[src/rtl/vram_arbiter.sv]
// Fixed-priority VRAM arbiter: the display port wins, and the CPU port gets every free slot.
// Define VRAM_ARB_STARVE_GUARD_EN to force a CPU grant after STARVE_LIMIT waiting cycles.
module vram_arbiter #(
  parameter int ADDR_W       = 16,
  parameter int DATA_W       = 8,
  parameter int STARVE_LIMIT = 8
) (
  input  logic              CLK100MHz,
  input  logic              rst,
  input  logic              disp_req,
  input  logic [ADDR_W-1:0] disp_addr,
  output logic              disp_ack,
  output logic [DATA_W-1:0] disp_rdata,
  output logic              disp_rvalid,
  input  logic              cpu_req,
  input  logic              cpu_we,
  input  logic [ADDR_W-1:0] cpu_addr,
  input  logic [DATA_W-1:0] cpu_wdata,
  output logic              cpu_ack,
  output logic [DATA_W-1:0] cpu_rdata,
  output logic              cpu_rvalid,
  output logic              mem_en,
  output logic              mem_we,
  output logic [ADDR_W-1:0] mem_addr,
  output logic [DATA_W-1:0] mem_wdata,
  input  logic [DATA_W-1:0] mem_rdata,
  output logic              cpu_wait
);

  typedef enum logic [1:0] {IDLE, DISP, CPU} state_t;

  state_t state, state_next;
  logic   disp_elig, cpu_elig, force_cpu;
  logic   tag1_valid, tag1_cpu, tag2_valid, tag2_cpu;

  generate
    if (STARVE_LIMIT < 1) begin : g_bad_limit
      $error("vram_arbiter: STARVE_LIMIT must be at least 1");
    end
  endgenerate

  // The grant state doubles as the ack register, so a held request is masked for one cycle
  assign disp_ack = (state == DISP);
  assign cpu_ack  = (state == CPU);
  assign mem_en   = (state != IDLE);
  assign cpu_wait = cpu_req & ~cpu_ack;

  assign disp_elig = disp_req & ~disp_ack;
  assign cpu_elig  = cpu_req & ~cpu_ack;

`ifdef VRAM_ARB_STARVE_GUARD_EN
  localparam int CNT_W = $clog2(STARVE_LIMIT + 1);
  logic [CNT_W-1:0] starve_cnt;

  always_ff @(posedge CLK100MHz or negedge rst) begin
    if (!rst)
      starve_cnt <= '0;
    else if (cpu_ack)
      starve_cnt <= '0;
    else if (cpu_wait && (starve_cnt != CNT_W'(STARVE_LIMIT)))
      starve_cnt <= starve_cnt + 1'b1;
  end

  assign force_cpu = (starve_cnt == CNT_W'(STARVE_LIMIT)) & cpu_elig;
`else
  assign force_cpu = 1'b0;
`endif

  always_comb begin
    state_next = IDLE;
    if (force_cpu)
      state_next = CPU;
    else if (disp_elig)
      state_next = DISP;
    else if (cpu_elig)
      state_next = CPU;
  end

  always_ff @(posedge CLK100MHz or negedge rst) begin
    if (!rst)
      state <= IDLE;
    else
      state <= state_next;
  end

  // Address and write data hold through idle cycles; only the strobes drop
  always_ff @(posedge CLK100MHz or negedge rst) begin
    if (!rst) begin
      mem_we    <= 1'b0;
      mem_addr  <= '0;
      mem_wdata <= '0;
    end else begin
      case (state_next)
        DISP: begin
          mem_we   <= 1'b0;
          mem_addr <= disp_addr;
        end
        CPU: begin
          mem_we   <= cpu_we;
          mem_addr <= cpu_addr;
          if (cpu_we)
            mem_wdata <= cpu_wdata;
        end
        default: mem_we <= 1'b0;
      endcase
    end
  end

  // Stage 1 rides with mem_en, stage 2 with mem_rdata
  always_ff @(posedge CLK100MHz or negedge rst) begin
    if (!rst) begin
      tag1_valid <= 1'b0;
      tag1_cpu   <= 1'b0;
      tag2_valid <= 1'b0;
      tag2_cpu   <= 1'b0;
    end else begin
      tag1_valid <= (state_next == DISP) | ((state_next == CPU) & ~cpu_we);
      tag1_cpu   <= (state_next == CPU);
      tag2_valid <= tag1_valid;
      tag2_cpu   <= tag1_cpu;
    end
  end

  always_ff @(posedge CLK100MHz or negedge rst) begin
    if (!rst) begin
      disp_rvalid <= 1'b0;
      cpu_rvalid  <= 1'b0;
      disp_rdata  <= '0;
      cpu_rdata   <= '0;
    end else begin
      disp_rvalid <= tag2_valid & ~tag2_cpu;
      cpu_rvalid  <= tag2_valid & tag2_cpu;
      if (tag2_valid && !tag2_cpu)
        disp_rdata <= mem_rdata;
      if (tag2_valid && tag2_cpu)
        cpu_rdata <= mem_rdata;
    end
  end

endmodule

[config.mk]
export PLATFORM = ihp-sg13g2
export DESIGN_NAME = vram_arbiter
export DESIGN_NICKNAME = d
export VERILOG_FILES = /design/src/rtl/vram_arbiter.sv
export SDC_FILE = /design/constraint.sdc
export NUM_CORES = 1
export LEC_CHECK = 0
export BUFFER_PORTS_ARGS = -buffer_cell sg13g2_buf_2
export CAP_MARGIN = 20
export CORE_MARGIN = 20
export CORE_UTILIZATION = 48
export CTS_CLUSTER_SIZE = 4
export DETAILED_ROUTE_END_ITERATION = 16
export HOLD_SLACK_MARGIN = 0.1
export PLACE_DENSITY = 0.78
export REMOVE_ABC_BUFFERS = 1
export SYNTH_ARGS = -nofsm -noshare
export SYNTH_HDL_FRONTEND = slang
export SYNTH_SLANG_ARGS = --single-unit
[constraint.sdc]
create_clock -name CLK100MHz -period 1.18 [get_ports CLK100MHz]
set_input_delay 0.118 -clock CLK100MHz [delete_from_list [all_inputs] [get_ports CLK100MHz]]
set_output_delay 0.118 -clock CLK100MHz [all_outputs]
set_load 0.01 [all_outputs]
## Word-level counts from Yosys, hierarchy flattened

Cells that the tools add are included.

- Register bits after elaboration: 49
- Bits in latches: 0
- Bits in writable memories: 0
- Memory bits (read-only): 0
- Input port bits: 53
- Memories kept: 0

- Add/sub/neg operators: 0
- Multiply operators: 0
- Div/mod/pow operators: 0
- Magnitude comparators: 0
- Eq/ne operators: 4
- Shift-type cells: 0
- Mux-type cells: 4
- Bitwise logic cells: 10
- Reduce and logical (&&, ||, !) cells: 6

Operators by type and width:

| cell | number |
|---|---|
| 16-bit one-hot mux with 2 select lines | 1 |
| 1-bit AND | 5 |
| 2-bit by 1-bit equality test with 1-bit output (second input constant) | 2 |
| 2-bit equality test (second input constant) | 2 |
| 2-bit two-way mux | 2 |
| 1-bit NOT | 4 |
| 2-bit nonzero test | 2 |
| 1-bit logical AND | 2 |
| 2-bit AND reduction | 1 |
| 1-bit logical NOT | 1 |
| 1-bit two-way mux | 1 |
| 1-bit bitwise OR | 1 |

## Longest topological paths before layout

Gate-level depths: netlist (run 1).

- Depth after elaboration: 8
- Gate-level depth with buffers: 6
- Mapped depth without buffers: 5

## Least setup slack after synthesis (run 1)

No wires, ideal clock.

- Kind: register to register
- From: register state[1]
- To: register mem_wdata[0]
- Library setup time: 0.122 ns
- Arrival: 0.704 ns
- Data required time: 1.058 ns
- Slack: 0.354 ns
- Stages on the path, launching flop included: 5
- Path through: dfrbpq_1 -> o21ai_1 -> and4_1 -> buf_8 -> mux2_1

- Cells in the longest elaborated chain, start to end: 7

Ends and longest elaborated chain:

| element | RTL line | source |
|---|---|---|
| start, declared | 32 | `state_t state, state_next;` |
| start signal, assigned | 83 | `state <= state_next;` |
| 2-bit equality test | 44 | `assign cpu_ack = (state == CPU);` |
| 1-bit NOT | 49 | `assign cpu_elig = cpu_req & ~cpu_ack;` |
| 1-bit AND | 49 |  |
| 2-bit two-way mux | 75 | `else if (cpu_elig)` |
| 2-bit two-way mux (*) | 73 | `else if (disp_elig)` |
| 2-bit equality test (*) | 93 | `case (state_next)` |
| 2-bit AND reduction (no line) (*) | - |  |
| end signal, assigned | 102 | `mem_wdata <= cpu_wdata;` |
| end, declared | 25 | `output logic [DATA_W-1:0] mem_wdata,` |

Mark *: on every way between the ends. The rest lies on a longest branch, timed or not.
A chain may end at the register's enable or synchronous reset.

## Worst setup path after layout (run 1)

- From: input disp_req
- To: register mem_wdata[2]

- Cells in the longest elaborated chain, start to end: 4

Ends and longest elaborated chain:

| element | RTL line | source |
|---|---|---|
| start, declared | 10 | `input logic disp_req,` |
| 1-bit AND | 48 | `assign disp_elig = disp_req & ~disp_ack;` |
| 2-bit two-way mux | 73 |  |
| 2-bit equality test | 93 |  |
| 2-bit AND reduction (no line) | - |  |

Every way passes these cells.

==> metrics.txt, run 1 <==
max-fanout violation count=0; Tightest Pin Transition=0.222 ns; Clock Latency Late Sink=0.23 ns; num rows=22; DR iter-0 viols=107; worst hold path type=primary input to flop; final RePlAce weighted congestion=0.576; Slew headroom=91.2%; Fin Setup TNS=0 ns; CP Capture Type=flop; maximum clock frequency=937 MHz; ys flop type=dfrbpq_1; core area=7220 sq um; endpoints failing setup=0; top cells by area, synth=dfrbpq_1 (64%), mux2_1 (12%), a22oi_1 (4.7%), nand2_1 (3.8%), a21oi_2 (3.6%); Final nets=391; Die ar.=16200 sq um; Cells on Worst Hold Path=3; clock slew at reported path FFs=0.05 ns; All-Layer GR Usage=7.91%; share of the synthesized area in the top cell type=64.2%; hold wc startpoint=cpu_addr[1]; power density over the cells=731 nW/um^2; Routed Antenna Nets=0; number of antenna diodes=0; Worst setup SP type=primary input; Routed WL=9.59 mm; crit path time final=1.07 ns; largest net degree at the start of global routing=9; CTS tree=built; Die H=127 um; Final Hold Fails=0; crit path from=disp_req; Tcrit/Tclk final=90.4%; Post-DP HPWL=6.14 mm; via count=1887; Peak supply drop=0.00909 V; outcome=completed; I/O Buffers=99; I/O pin cnt=100; initial core utilization=50.7%; CTS Buffer Depth=2; number of detailed-route iterations in the first pass=6; layout cell share with drive strength beyond 1=37.2%; Cell Area, Synth=3660 sq um; initial antenna violation count=0; Metal4 WL post-DR=562 um; most instantiated library cell after synthesis=dfrbpq_1; well tap count=0; vias in the first global route=1914; hold_ws=0.110 ns; WS Path Type=primary input to flop; synthesized area per cell=22.6 sq um; part of the Yosys area used for sequential elements=64.2%; synth unique cells=22; RSZ-0062 raised after global routing=no; wire length on Metal2=5.04 mm; Synth area leader=dfrbpq_1; Synth Register Bits=48; Post-synth top cells=dfrbpq_1 (48), mux2_1 (24), inv_1 (20), nand2_1 (19), a22oi_1 (16); Remaining DRCs=0; grt ovf=0; cells after synthesis=162; Fill cells=263; WL/cell=28.5 um; Clk Tree Root Cell=buf_4; LEAKAGE=163 nW; CP max FO=8; cts bufs inserted=9; area delta synth->final=51.2%; via/cell ratio=5.62; WL Metal3=3.99 mm; max layer used=Metal5; YS warnings=1; die extent in x=127 um; Worst EP required=1.29 ns; Worst Clk Skew=0.00372 ns; reg2reg start=state[0]; clock sinks=48; H-tree Lvls=3; R2R cell count=6; Worst EP arrival=1.18 ns; total of max-cap violations=0; global-route wire length before repair=13.5 mm; Slew Limit Fails=0
-- metal layers --
layer	global-route usage [%]	up-vias
Metal1	-	933
Metal2	20.3	856
Metal3	11.7	96
Metal4	0.795	2
Metal5	0	-
-- flip-flops by register name, summed over array words and instances, names as in the netlist, 2 cells and up --
signal	flops
state	2
mem_wdata	8
disp_rdata	8
cpu_rdata	8
mem_addr	16
-- path summary, 6_finish.rpt --
path                                       to  slack [ns]
worst max-delay path             mem_wdata[2]        0.11
worst min-delay path              mem_addr[1]        0.11
worst max register to register   mem_addr[14]        0.18
worst min register to register     tag2_valid        0.20
max in group asynchronous       disp_rdata[1]        0.29
min in group asynchronous         mem_addr[8]        0.49
-- worst max-delay path: stages --
cell	delay (ns)
dlygate4sd3_1	0.37
buf_2	0.09
o21ai_1	0.08
and4_1	0.20
buf_2	0.15
mux2_1	0.18
-- repair_timing --
action	in CTS	in global routing
hold buffers	46	3
resized for setup	0	1
setup buffers	0	4
hold endpoints to repair	41	4
setup endpoints to repair	0	1
-- report_power, final --
| group | internal, mW | switching (mW) |
|---|---|---|
| sequential | 2.55 | 0.0989 |
| combinational | 0.453 | 0.348 |
| clock | 0.280 | 0.316 |
| total | 3.28 | 0.763 |
-- kinds of logic (layout without fill, tap and decap cells) --
kind of cell / after synthesis / count (layout) / synth area share (%)
multiplexers: 24 / 24 / 11.9
flip-flops: 48 / 48 / 64.2
AND/OR/NAND/NOR: 26 / 26 / 5.80
AO/OA/AOI/OAI: 34 / 34 / 10.5
buffers and inverters: 30 / 204 / 7.53
-- per-stage QoR --
| stage | setup slack (ns) | cells | util (%) | power [mW] | instance area [sq um] |
|---|---|---|---|---|---|
| 2_1_floorplan | 0.287 | 154 | - | 2.95 | 3520 |
| 3_3_place_gp | 0.252 | 274 | 63.3 | 3.34 | 4580 |
| 3_5_place_dp | 0.201 | 274 | 63.3 | 3.36 | 4580 |
| 4_1_cts | 0.0514 | 329 | 75.5 | 4.04 | 5460 |
| 5_1_grt | 0.0559 | 336 | 76.6 | 4.21 | 5540 |
| 6_report | 0.113 | 336 | 76.6 | 4.05 | 5540 |
-- placed cells by master (no fill, tap or decap) --
cell	n
and4_1	1
inv_2	1
mux2_1	24
nor2b_1	1
nand2_1	19
buf_2	103
dlygate4sd3_1	49
o21ai_1	2
dfrbpq_1	48
buf_4	9
buf_1	21
or2_1	1
a21oi_1	7
nor2_1	1
inv_8	1
a21oi_2	9
nand2b_2	1
inv_1	20
nand2b_1	1
a22oi_1	16
nand2_2	1
-- final cells by class --
class	count	area [sq um]	share of cell area [%]
Sequential cell	48	2350	42.5
Timing Repair Buffer	173	1890	34.1
Multi-Input combinational cell	84	1030	18.7
Inverter	22	134	2.42
Clock buffer	9	131	2.36
Note: power is estimated with default switching activity, not from simulation.
==> inputs of run 2 (changes only) <==
Settings changed: PLACE_DENSITY 0.78 to 0.82.
==> run 2 against run 1 <==
  * Flip-flop and latch count is the same
  * Core utilization shrank 0.13 points
  * Highest routed layer is now Metal4
  * Power grew 0.81%
  * Final cell count shrank 1.2%
  * Critical path depth shrank 1
  * First-iteration DRC count grew 19%
  * Register-to-register slack lost 0.07 ns
==> metrics.txt, run 2 (synthesized netlist as in run 1, its figures left out) <==
outcome=completed (unchanged); Placed Cells=274 (unchanged); Die ar.=16200 sq um (unchanged); post-place setup slack=0.188 ns (was 0.201 ns); clock slew at reported path FFs=0.04 ns (was 0.05 ns); LEAKAGE=167 nW (was 163 nW); Routed WL=10.0 mm (was 9.59 mm); vias in the first global route=1973 (was 1914); Worst EP required=1.06 ns (was 1.29 ns); worst hold path type=primary input to async pin (was primary input to flop); cts bufs inserted=9 (unchanged); I/O Buffers=99 (unchanged); Die H=127 um (unchanged); worst r2r dst=tag1_valid (was mem_addr[14]); number of antenna diodes=0 (unchanged); total of max-cap violations=0 (unchanged); via count=1888 (was 1887); DR iter-0 viols=127 (was 107); WL/cell=30.3 um (was 28.5 um); core area=7220 sq um (unchanged); initial antenna violation count=0 (unchanged); reg2reg start=state[0] (unchanged); Tcrit/Tclk final=93.4% (was 90.4%); Worst setup SP type=flop (was primary input); R2R cell count=4 (was 6); Slew headroom=88.8% (was 91.2%); Fin Setup TNS=0 ns (unchanged); CTS tree=built (unchanged); layout cell share with drive strength beyond 1=38.6% (was 37.2%); WS Path Type=flop to output pin (was primary input to flop); num rows=22 (unchanged); Finished Layout Cells=332 (was 336); H-tree Lvls=3 (unchanged); endpoints failing setup=0 (unchanged); Largest register FFs=16 (unchanged); RSZ-0062 raised after global routing=no (unchanged); Final Hold Fails=0 (unchanged); Final nets=387 (was 391); final RePlAce weighted congestion=0.601 (was 0.576); Pwr Total=4.08 mW (was 4.05 mW); maximum clock frequency=908 MHz (was 937 MHz); Peak supply drop=0.00515 V (was 0.00909 V); largest net degree at the start of global routing=9 (unchanged); Setup WS post-layout=0.0781 ns (was 0.113 ns); All-Layer GR Usage=8.59% (was 7.91%); Remaining DRCs=0 (unchanged); Placement Cell Area=4600 sq um (was 4580 sq um); global-route wire length before repair=14.5 mm (was 13.5 mm); max-fanout violation count=0 (unchanged); Critical Path Most Common Cell=buf_2 (unchanged); CP max FO=8 (unchanged); slowest stage delay, CP=0.21 ns (was 0.37 ns); Slew Limit Fails=0 (unchanged); Worst EP arrival=0.98 ns (was 1.18 ns); grt ovf=0 (unchanged); cells along the critical path=nand2b_2 -> nand2_2 -> inv_8 -> buf_2 -> buf_2 (was dlygate4sd3_1 -> buf_2 -> o21ai_1 -> and4_1 -> buf_2 -> mux2_1); post-route cell area=5530 sq um (was 5540 sq um); number of detailed-route iterations in the first pass=4 (was 6); Routed Antenna Nets=0 (unchanged); die extent in x=127 um (unchanged); Clk Tree Root Cell=buf_4 (unchanged); CP Capture Type=output pin (was flop); via/cell ratio=5.69 (was 5.62); Worst Clk Skew=0.00424 ns (was 0.00372 ns); commonest non-fill, non-tap cell in the layout=buf_2 (unchanged); Clock Latency Late Sink=0.23 ns (about the same); Reg with most FFs=mem_addr (unchanged); CTS Buffer Depth=2 (unchanged); Tightest Pin Transition=0.282 ns (was 0.222 ns); I/O pin cnt=100 (unchanged); well tap count=0 (unchanged); area delta synth->final=51.0% (was 51.2%); R2R Setup Slk=0.11 ns (was 0.18 ns); commonest cells after routing, fill and taps aside=buf_2 (105), dlygate4sd3_1 (49), dfrbpq_1 (48) (was buf_2 (103), dlygate4sd3_1 (49), dfrbpq_1 (48)); initial core utilization=50.7% (unchanged); crit path time final=1.10 ns (was 1.07 ns); Post-DP HPWL=6.50 mm (was 6.14 mm); power density over the cells=738 nW/um^2 (was 731 nW/um^2); slowest CP cell=dfrbpq_1 (was dlygate4sd3_1); clock sinks=48 (unchanged)
run 2: cell count changes in the layout (fill, tap and decap cells not counted), sizes merged:
cell | previous run | this run
buf | 133 | 129
run 2: cell type report:
class	instances	area, sq um
sequential	48	2350
multi-input combinational	84	1030
clock buffer	9	131
inverter	22	134
fill	257	1700
timing repair buffer	169	1880
run 2: metrics by stage:
step	util, %	hold slack (ns)
floorplan	-	0.184
global placement	63.6	0.186
detailed placement	63.6	0.187
CTS	76.5	0.117
global route	76.5	0.135
finish	76.5	0.149
run 2: worst max-delay path by stage:
stage                     depth (start not counted)           end  startpoint  slack (ns)
final                                             5      cpu_wait    state[0]        0.08
after global routing                              5      cpu_wait    state[0]        0.02
after CTS                                         5      cpu_wait    state[0]       0.009
after detailed placement                          6   mem_addr[9]    state[1]        0.19
after global placement                            6   mem_addr[9]    state[1]        0.23
after floorplan                                   3  mem_wdata[0]    state[1]        0.29
run 2: power breakdown:
| part | switching [mW] | internal (mW) | total (mW) |
|---|---|---|---|
| sequential | 0.102 | 2.55 | 2.65 |
| clock | 0.333 | 0.280 | 0.613 |
| combinational | 0.359 | 0.456 | 0.815 |
| total | 0.793 | 3.29 | 4.08 |
run 2: repair_timing:
action	in CTS	in global routing
endpoints found under the hold margin	40	0
setup buffers	0	0
endpoints found under the setup margin	0	1
gates resized for setup	0	1
hold buffers	49	0
run 2: critical path, delay by kind of cell, from the launching register on:
family / cells / cell delay, ns
buf+inv: 3 / 0.29
simple gates: 2 / 0.26
flops: 1 / 0.21
run 2: per-layer routing:
layer	wire, um	vias up	global-route usage (%)	part of all wire (%)
Metal1	-	928	-	-
Metal2	5080	886	21.6	51
Metal3	4560	74	13.4	45
Metal4	399	0	0.441	4.0
Metal5	0	-	0	0
==> inputs of run 3 (changes only) <==
--- a/config.mk
+++ b/config.mk
@@ -9,4 +9,6 @@
 export CAP_MARGIN = 20
+export CELL_PAD_IN_SITES_DETAIL_PLACEMENT = 0
+export CELL_PAD_IN_SITES_GLOBAL_PLACEMENT = 1
 export CORE_MARGIN = 20
-export CORE_UTILIZATION = 48
+export CORE_UTILIZATION = 38
 export CTS_CLUSTER_SIZE = 4
@@ -14,4 +16,5 @@
 export HOLD_SLACK_MARGIN = 0.1
-export PLACE_DENSITY = 0.82
+export PLACE_DENSITY_LB_ADDON = 0.1
 export REMOVE_ABC_BUFFERS = 1
+export SETUP_SLACK_MARGIN = 0.4
 export SYNTH_ARGS = -nofsm -noshare
--- a/constraint.sdc
+++ b/constraint.sdc
@@ -3,2 +3,2 @@
 set_output_delay 0.118 -clock CLK100MHz [all_outputs]
-set_load 0.01 [all_outputs]
+set_load 0.1 [all_outputs]
==> run 3 against run 2 <==
  * Flip-flop and latch count stayed put
  * Design area rose by 14%
  * First-iteration DRC count up 10%
  * Clock skew hardly changed
  * Via count down 4.6%
  * Sequential power about the same
  * Clock power grew 1%
  * Sequential share of layout area down 5.1 points
  * Power is 31% higher
  * Final cell count is 6.0% higher
  * Combinational power rose to 2.5 times the previous value
==> metrics.txt, run 3 (synthesized netlist as in run 1, its figures left out) <==
area delta synth->final=72.0% (was 51.0%); maximum clock frequency=1080 MHz (was 908 MHz); via/cell ratio=5.12 (was 5.69); Finished Layout Cells=352 (was 332); All-Layer GR Usage=6.59% (was 8.59%); LEAKAGE=252 nW (was 167 nW); total of max-cap violations=0 (unchanged); WS Path Type=flop to output pin (unchanged); Reg with most FFs=mem_addr (unchanged); Post-DP HPWL=6.40 mm (was 6.50 mm); via count=1802 (was 1888); Placed Cells=276 (was 274); Pwr Total=5.33 mW (was 4.08 mW); Worst Clk Skew=0.00444 ns (was 0.00424 ns); Peak supply drop=0.0122 V (was 0.00515 V); Final Core Density=68.1% (was 76.5%); WL/cell=26.6 um (was 30.3 um); number of detailed-route iterations in the first pass=4 (unchanged); Routed Antenna Nets=0 (unchanged); Slew Limit Fails=0 (unchanged); Routed WL=9.37 mm (was 10.0 mm); endpoints failing setup=0 (unchanged); RSZ-0062 raised after global routing=yes (was no); initial core utilization=39.6% (was 50.7%); commonest cells after routing, fill and taps aside=buf_2 (61), buf_4 (53), dlygate4sd3_1 (49) (was buf_2 (105), dlygate4sd3_1 (49), dfrbpq_1 (48)); Worst EP arrival=0.81 ns (was 0.98 ns); Worst setup SP type=flop (unchanged); largest net degree at the start of global routing=9 (unchanged); die extent in x=138 um (was 127 um); well tap count=0 (unchanged); Clock Latency Late Sink=0.23 ns (about the same); worst hold path type=primary input to async pin (unchanged); cts bufs inserted=9 (unchanged); core area=9250 sq um (was 7220 sq um); Slew headroom=91.2% (was 88.8%); DR iter-0 viols=140 (was 127); Die H=138 um (was 127 um); max-fanout violation count=0 (unchanged); initial antenna violation count=0 (unchanged); clock slew at reported path FFs=0.05 ns (was 0.04 ns); Tcrit/Tclk final=78.4% (was 93.4%); Fin Setup TNS=0 ns (unchanged); Remaining DRCs=0 (unchanged); Final nets=407 (was 387); crit path time final=0.926 ns (was 1.10 ns); clock sinks=48 (unchanged); H-tree Lvls=3 (unchanged); final RePlAce weighted congestion=0.546 (was 0.601); Final Hold Fails=0 (unchanged); Fill cells=427 (was 257); I/O pin cnt=100 (unchanged); power density over the cells=847 nW/um^2 (was 738 nW/um^2); global-route wire length before repair=13.8 mm (was 14.5 mm); CP max FO=5 (was 8); grt ovf=0 (unchanged); commonest non-fill, non-tap cell in the layout=buf_2 (unchanged); Die ar.=19100 sq um (was 16200 sq um); CP Capture Type=output pin (unchanged); outcome=completed (unchanged); Worst EP required=1.06 ns (about the same); Clk Tree Root Cell=buf_4 (unchanged); layout cell share with drive strength beyond 1=44.3% (was 38.6%); Largest register FFs=16 (unchanged); number of antenna diodes=0 (unchanged); I/O Buffers=99 (unchanged); num rows=25 (was 22); CTS Buffer Depth=2 (unchanged); Tightest Pin Transition=0.220 ns (was 0.282 ns); vias in the first global route=1966 (was 1973); CTS tree=built (unchanged)
-- run 3: cell count changes in the layout (fill, tap and decap cells not counted), sizes merged --
cell,change
buf,+20
-- run 3: final cells by class --
| type | count | area [sq um] | share of cell area (%) |
|---|---|---|---|
| sequential | 48 | 2360 | 37.4 |
| multi-input combinational | 84 | 1070 | 17.0 |
| inverter | 22 | 145 | 2.30 |
| clock buffer | 9 | 131 | 2.07 |
| timing repair buffer | 189 | 2590 | 41.2 |
-- run 3: metrics by stage --
| step | setup WS [ns] | hold slack (ns) | instance area, sq um |
|---|---|---|---|
| 2_1_floorplan | 0.246 | 0.184 | 3520 |
| 3_3_place_gp | 0.225 | 0.185 | 4610 |
| 3_5_place_dp | 0.178 | 0.186 | 4610 |
| 4_1_cts | 0.274 | 0.139 | 5990 |
| 5_1_grt | 0.211 | 0.132 | 6300 |
| 6_report | 0.254 | 0.138 | 6300 |
-- run 3: routing by layer --
metal | global-route usage [%] | vias up | wire length, um
Metal3 | 9.81 | 12 | 3910
Metal1 | - | 968 | -
Metal2 | 17.5 | 822 | 5420
Metal5 | 0 | - | 0
Metal4 | 0 | 0 | 38
-- run 3: timing repair --
action,in CTS,in global routing
setup buffers,15,3
pin swaps,9,3
resized for setup,48,51
hold endpoints to repair,41,0
cloned,0,0
setup endpoints to repair,42,79
hold buffers,49,0
-- run 3: worst max-delay path: stages, from the launching register on --
cell and delay (ns):
dfrbpq_2 0.20, nand2b_2 0.10, nand2_2 0.14, inv_8 0.06, buf_16 0.09
-- run 3: power breakdown --
| part | switching [mW] | internal, mW |
|---|---|---|
| registers | 0.111 | 2.55 |
| clock network | 0.339 | 0.281 |
| logic | 1.34 | 0.710 |
-- run 3: worst paths after layout --
check	to	cells past startpoint	slack, ns	from
min in group CLK100MHz	mem_we	3	0.18	cpu_we
min reg2reg	tag2_valid	0	0.20	tag1_valid
max reg2reg	mem_addr[1]	7	0.26	state[0]
min	mem_addr[0]	1	0.14	rst
max	cpu_wait	4	0.25	state[0]
max in group asynchronous	cpu_rdata[4]	3	0.70	rst
